<file path="config.mk">
export PLATFORM = asap7
export DESIGN_NAME = pifo_deq_ctrl
export DESIGN_NICKNAME = d
export VERILOG_FILES = /design/src/rtl/pifo_pkg.sv /design/src/rtl/pifo_deq_out_reg.sv /design/src/rtl/pifo_deq_ctrl.sv
export SDC_FILE = /design/constraint.sdc
export NUM_CORES = 1
export LEC_CHECK = 0
export ABC_AREA = 1
export BUFFER_PORTS_ARGS = -buffer_cell BUFx2_ASAP7_75t_R
export CAP_MARGIN = 15
export CORE_ASPECT_RATIO = 0.8
export CORE_MARGIN = 1
export CORE_UTILIZATION = 40
export CORNER = TC
export CTS_BUF_LIST = BUFx4_ASAP7_75t_R BUFx8_ASAP7_75t_R BUFx16f_ASAP7_75t_R
export DETAILED_ROUTE_END_ITERATION = 12
export GPL_TIMING_DRIVEN = 0
export HOLD_SLACK_MARGIN = 12.0
export PLACE_DENSITY_LB_ADDON = 0.12
export SLEW_MARGIN = 20
export SYNTH_ARGS = -nofsm -noshare
export SYNTH_HDL_FRONTEND = slang
export SYNTH_SLANG_ARGS = --single-unit
</file>
<file path="constraint.sdc">
# times in ps, capacitances in fF
create_clock -name clk -period 240 [get_ports clk]
set_clock_uncertainty 10 [all_clocks]
set_input_delay 48 -clock clk [delete_from_list [all_inputs] [get_ports clk]]
set_output_delay 48 -clock clk [all_outputs]
set_load 1 [all_outputs]
</file>
<file path="src/rtl/pifo_pkg.sv">
// Shared definitions for the PIFO register, enqueue side and dequeue controller.
//   DEF_RANK_WIDTH / DEF_META_WIDTH : default payload field widths
//   COUNTER_WIDTH                   : width of the optional statistics counters
//   deq_state_t                     : dequeue controller FSM states
package pifo_pkg;

    localparam int unsigned DEF_RANK_WIDTH = 8;
    localparam int unsigned DEF_META_WIDTH = 8;
    localparam int unsigned COUNTER_WIDTH  = 32;

    typedef enum logic {
        IDLE   = 1'b0,
        SETTLE = 1'b1
    } deq_state_t;

endpackage

</file>
<file path="src/rtl/pifo_deq_out_reg.sv">
// Single-entry valid/ready holding register.
//   clk, rst              : clock, synchronous active-high reset
//   load                  : capture load_rank/load_meta and set valid (wins over transfer)
//   load_rank, load_meta  : entry to capture
//   ready                 : downstream ready; valid && ready is a transfer
//   valid, rank, meta     : held entry presented downstream
// The caller must only assert load when the slot is free (!valid || ready),
// so a load in a transfer cycle refills the slot with no bubble.
module pifo_deq_out_reg #(
    parameter int unsigned RANK_WIDTH = 8,
    parameter int unsigned META_WIDTH = 8
) (
    input  logic                  clk,
    input  logic                  rst,
    input  logic                  load,
    input  logic [RANK_WIDTH-1:0] load_rank,
    input  logic [META_WIDTH-1:0] load_meta,
    input  logic                  ready,
    output logic                  valid,
    output logic [RANK_WIDTH-1:0] rank,
    output logic [META_WIDTH-1:0] meta
);

    // Data only changes on load, so it stays stable while stalled.
    always_ff @(posedge clk) begin
        if (rst) begin
            valid <= 1'b0;
            rank  <= '0;
            meta  <= '0;
        end else if (load) begin
            valid <= 1'b1;
            rank  <= load_rank;
            meta  <= load_meta;
        end else if (valid && ready) begin
            valid <= 1'b0;
        end
    end

endmodule

</file>
<file path="src/rtl/pifo_deq_ctrl.sv">
// Dequeue controller for the PIFO register: pops the min entry into a
// one-entry output register and waits SETTLE_CYCLES after each remove so the
// PIFO can recompute its min before pifo_valid is trusted again.
//   clk, rst                          : clock, synchronous active-high reset
//   deq_en                            : 0 pauses popping (handshake still completes)
//   pifo_valid/rank/meta/empty        : PIFO min-entry view
//   pifo_remove                       : Mealy remove pulse, same cycle as the sampled data
//   out_valid/rank/meta, out_ready    : valid/ready egress interface
//   busy                              : high while settling
// Optional feature macro PIFO_DEQ_STATS_EN adds saturating deq_count and
// stall_count outputs.
module pifo_deq_ctrl
    import pifo_pkg::*;
#(
    parameter int unsigned RANK_WIDTH    = pifo_pkg::DEF_RANK_WIDTH,
    parameter int unsigned META_WIDTH    = pifo_pkg::DEF_META_WIDTH,
    parameter int unsigned SETTLE_CYCLES = 2
) (
    input  logic                     clk,
    input  logic                     rst,
    input  logic                     deq_en,
    input  logic                     pifo_valid,
    input  logic [RANK_WIDTH-1:0]    pifo_rank,
    input  logic [META_WIDTH-1:0]    pifo_meta,
    input  logic                     pifo_empty,
    output logic                     pifo_remove,
    output logic                     out_valid,
    output logic [RANK_WIDTH-1:0]    out_rank,
    output logic [META_WIDTH-1:0]    out_meta,
    input  logic                     out_ready,
    output logic                     busy
`ifdef PIFO_DEQ_STATS_EN
    ,
    output logic [COUNTER_WIDTH-1:0] deq_count,
    output logic [COUNTER_WIDTH-1:0] stall_count
`endif
);

    localparam int unsigned CNT_W = 4;

    deq_state_t       state;
    deq_state_t       state_next;
    logic [CNT_W-1:0] settle_cnt;
    logic [CNT_W-1:0] settle_cnt_next;
    logic             slot_free;
    logic             pop;

    // State register, settle counter and registered busy flag.
    always_ff @(posedge clk) begin
        if (rst) begin
            state      <= IDLE;
            settle_cnt <= '0;
            busy       <= 1'b0;
        end else begin
            state      <= state_next;
            settle_cnt <= settle_cnt_next;
            busy       <= (state_next == SETTLE);
        end
    end

    // Next-state: a pop starts the settle window; it ends after the counter reaches 0.
    always_comb begin
        state_next      = state;
        settle_cnt_next = settle_cnt;
        case (state)
            IDLE: begin
                if (pop) begin
                    state_next      = SETTLE;
                    settle_cnt_next = CNT_W'(SETTLE_CYCLES - 1);
                end
            end
            SETTLE: begin
                if (settle_cnt == '0) begin
                    state_next = IDLE;
                end else begin
                    settle_cnt_next = settle_cnt - CNT_W'(1);
                end
            end
            default: begin
                state_next      = IDLE;
                settle_cnt_next = '0;
            end
        endcase
    end

    // Outputs: remove is Mealy so the PIFO entry sampled is the one removed.
    always_comb begin
        slot_free   = !out_valid || out_ready;
        pop         = (state == IDLE) && !rst && deq_en && pifo_valid
                      && !pifo_empty && slot_free;
        pifo_remove = pop;
    end

    pifo_deq_out_reg #(
        .RANK_WIDTH (RANK_WIDTH),
        .META_WIDTH (META_WIDTH)
    ) u_out_reg (
        .clk       (clk),
        .rst       (rst),
        .load      (pop),
        .load_rank (pifo_rank),
        .load_meta (pifo_meta),
        .ready     (out_ready),
        .valid     (out_valid),
        .rank      (out_rank),
        .meta      (out_meta)
    );

`ifdef PIFO_DEQ_STATS_EN
    // Saturating pop and output-stall counters.
    always_ff @(posedge clk) begin
        if (rst) begin
            deq_count   <= '0;
            stall_count <= '0;
        end else begin
            if (pop && (deq_count != '1)) begin
                deq_count <= deq_count + COUNTER_WIDTH'(1);
            end
            if (out_valid && !out_ready && (stall_count != '1)) begin
                stall_count <= stall_count + COUNTER_WIDTH'(1);
            end
        end
    end
`endif

endmodule
</file>
==> qor.txt <==
Via density per instance -> 5.168
Shortest period the worst path allows -> 258.3 ps
Run status -> finished with violations
Data required time at the worst endpoint -> 182 ps
Wire length of the first global-routing pass -> 505 µm
CTS tree -> built
Area of the multi-input gates -> 7.159 µm²
Number of buffer cells added on primary ports -> 39
Post-route setup slack -> -18.30 ps
Placed cell count -> 196
Gp weighted congestion -> 0.5127
Top Ports -> 41
Initial cell density of the core -> 0.4190
Avg Synthesized Cell Area -> 0.1347 µm²
Core ar. -> 37.62 µm²
Power share of the clock group -> 0.314
Synthesized Nets -> 139
Hold path startpoint -> rst
Max incr delay on CP -> 55 ps
Slew HR -> 0.8060
First-pass detailed-route iteration total -> 2
Die footprint -> 68.66 µm²
Vias in the first global route -> 1179
Clock tree root buffer cell -> BUFx4_ASAP7_75t_R
Total global routing overflow -> 0
Largest net degree at the start of global routing -> 13
Cell count of the worst reg-to-reg path -> 8
Crit start category -> flip-flop
Height of the chip -> 7.614 µm
1st-iter DRT viols -> 4
Final WL -> 304 µm
Setup TNS -> -29.70 ps
Number of clock sinks seen by CTS -> 22
Final cell count without fillers -> 226
Sequential standard cell area -> 6.415 µm²
Number of max-cap violations -> 0
Power after layout -> 221.9 µW
Die Wd -> 9.018 µm
Crit path max fanout -> 3
Share of the yosys chip area belonging to registers -> 0.4070
Highest attainable clock frequency -> 3871 MHz
Post-Place Setup Slack -> 9.673 ps
Estimated wirelength of the detail-placed design -> 232.7 µm
Critical path cell sequence -> BUFx6f > NAND2x2 > NOR2x2 > NAND2x2 > INVx5 > BUFx6f
# rows -> 20
Fill count -> 194
Number of library cell types mapped by synthesis -> 17
Worst vdd rail ir drop -> 0.003497 V
Net total in the final layout -> 209
Number of instances on the worst hold path -> 3
Part of the total power dissipated in combinational logic -> 0.167
Number of buffers inserted during clock tree synthesis -> 3
Fraction of layout cells with a size suffix above 1 -> 0.4677
Switching power of the nets -> 53.77 µW
Final Hold Fails -> 0
Hold endpoint -> settle_cnt[3]$_SDFFE_PP0P_
Number of warning messages in the yosys log -> 1
Fin crit share -> 1.076
Syn Std Cell Area -> 15.76 µm²
Cell internal pwr -> 168.1 µW
Clock Pin Slew Worst Setup and Hold Paths -> 24 ps
Post-layout utilization of the core -> 0.5934
Setup repair after global routing missed its margin -> true
Worst-case clock buffer depth -> 2
Remaining DRCs -> 0
Launch instance of the worst register-to-register path -> state$_SDFF_PP0_
Switching portion of total power -> 0.2423
Synth-to-layout area growth -> 41.63%
Failing checks -> negative setup slack
Leak -> 0.02174 µW
Internal reg-to-reg setup slack -> -0.9 ps
Type of destination of the critical path -> output port
Post-DRT Antenna Nets -> 0
Insertion delay to the later sink of the worst-skew pair -> 52 ps
Post-Synthesis Cells -> 117
Worst min-delay path category -> input pin to flip-flop
Final count of negative-setup-slack endpoints -> 4
Transition time of the tightest slew-check pin -> 62.09 ps
Slowest CP cell -> DFFHQNx1_ASAP7_75t_R
Max-slew violation total from the final report -> 0
Portion of total power attributed to sequential cells -> 0.520
Count of vias placed by the detailed router -> 1168
Number of levels the H-tree was split into -> 1
M3 wirelength from detailed routing -> 137 µm
WL M2 -> 120 µm
M4 Wirelength -> 33 µm
Cell Pwr Density -> 9942 nW/µm²
Data arrival time of the critical path -> 200 ps
Diode count -> 0
Classification of the worst setup path -> flip-flop to output port
Critical register-to-register path endpoint -> u_out_reg.rank[1]$_SDFFE_PP0P_
Overall track demand over capacity in global routing -> 0.05818
Seq cells post-synth -> 22
Avg WL per Cell -> 1.345 µm
## worst max path at each step
stage | from | end | slack (ps) | cells after the start
after floorplan | state$_SDFF_PP0_ | u_out_reg.meta[0]$_SDFFE_PP0P_ | 24 | 8
after global placement | state$_SDFF_PP0_ | pifo_remove | 11 | 7
after detailed placement | state$_SDFF_PP0_ | pifo_remove | 10 | 7
after CTS | state$_SDFF_PP0_ | pifo_remove | -31 | 7
after global routing | state$_SDFF_PP0_ | pifo_remove | -27 | 6
final | state$_SDFF_PP0_ | pifo_remove | -18 | 6
## metrics by stage
| stage | hold slack [ps] | instance area [µm²] |
|---|---|---|
| 3_5_place_dp | 42.94 | 19.77 |
| 4_1_cts | 13.44 | 21.80 |
| 3_3_place_gp | 42.46 | 19.77 |
| 2_1_floorplan | 41.40 | 15.76 |
| 6_report | 15.45 | 22.32 |
| 5_1_grt | 15.07 | 22.32 |
## layer usage
metal	share of wire	vias to the layer above	global-route usage
M1	-	503	-
M2	0.39	582	0.1217
M3	0.45	62	0.1120
M4	0.11	21	0.03552
M5	0.043	0	0.01711
M6	0	0	0
M7	0	-	0
## cell families (layout without fill, tap and decap cells)
group,count (synthesis),count (layout),share of synthesized area
compound gates,43,43,0.3108
simple gates,19,19,0.1434
buf+inv,33,102,0.1388
flops,22,22,0.4070
## cells in the mapped netlist
master / count / area share
NAND3x1_ASAP7_75t_R: 4 / 0.041
NAND2x2_ASAP7_75t_R: 3 / 0.028
AOI21x1_ASAP7_75t_R: 21 / 0.16
NAND2x1_ASAP7_75t_R: 6 / 0.033
INVx1_ASAP7_75t_R: 24 / 0.067
BUFx6f_ASAP7_75t_R: 1 / 0.0093
OA21x2_ASAP7_75t_R: 2 / 0.013
OAI21x1_ASAP7_75t_R: 17 / 0.13
AND2x2_ASAP7_75t_R: 2 / 0.011
BUFx3_ASAP7_75t_R: 4 / 0.022
DFFHQNx1_ASAP7_75t_R: 22 / 0.41
INVx2_ASAP7_75t_R: 2 / 0.0074
AO21x1_ASAP7_75t_R: 3 / 0.017
NOR2x1_ASAP7_75t_R: 2 / 0.011
BUFx12f_ASAP7_75t_R: 2 / 0.033
NOR3x1_ASAP7_75t_R: 1 / 0.010
NOR2x2_ASAP7_75t_R: 1 / 0.0093
## critical path: cells and delay by family (launching register included)
kind | cells | cell delay, ps
buffers and inverters | 3 | 47
DFF | 1 | 55
and+or+nand+nor | 3 | 44
## final cells by class
cell class | instances | area share
multi-input cells | 62 | 0.3207
repair buffers | 66 | 0.2280
flip-flops and latches | 22 | 0.2874
clock buffers | 4 | 0.02155
inverters | 26 | 0.05617
plain buffers | 6 | 0.03396
well taps | 40 | 0.05225
## layout by cell type (no fill, tap or decap), types with 2 or more instances in the layout
cell	instances
AO21x1_ASAP7_75t_R	3
BUFx2_ASAP7_75t_R	55
NOR2x1_ASAP7_75t_R	2
OAI21x1_ASAP7_75t_R	17
OA21x2_ASAP7_75t_R	2
DFFHQNx1_ASAP7_75t_R	22
NAND2x2_ASAP7_75t_R	3
AND2x2_ASAP7_75t_R	2
NAND3x1_ASAP7_75t_R	4
BUFx3_ASAP7_75t_R	13
BUFx4_ASAP7_75t_R	3
INVx1_ASAP7_75t_R	23
BUFx6f_ASAP7_75t_R	3
AOI21x1_ASAP7_75t_R	21
NAND2x1_ASAP7_75t_R	6
## state kept, by name, summed over array words and instances, names as in the netlist
| signal | count |
|---|---|
| settle_cnt | 4 |
| state | 1 |
| u_out_reg.meta | 8 |
| u_out_reg.rank | 8 |
| u_out_reg.valid | 1 |
## power by group through the flow
| stage | Clock (µW) | Combinational (µW) | Sequential, µW |
|---|---|---|---|
| 2_1_floorplan | 0 | 19.4 | 120 |
| 3_3_place_gp | 0 | 31.0 | 120 |
| 3_5_place_dp | 0 | 31.5 | 120 |
| 4_1_cts | 72.3 | 37.0 | 115 |
| 5_1_grt | 74.4 | 38.9 | 116 |
| 6_report | 69.6 | 37.0 | 115 |
## repair_timing
item / 4_1_cts / 5_1_grt
hold buffers: 17 / 0
endpoints found under the setup margin: 1 / 20
resized for setup: 6 / 4
setup buffers: 2 / 8
hold endpoints to repair: 19 / 0
pin swaps: 2 / 2
Power figures use the tool's default switching activity.
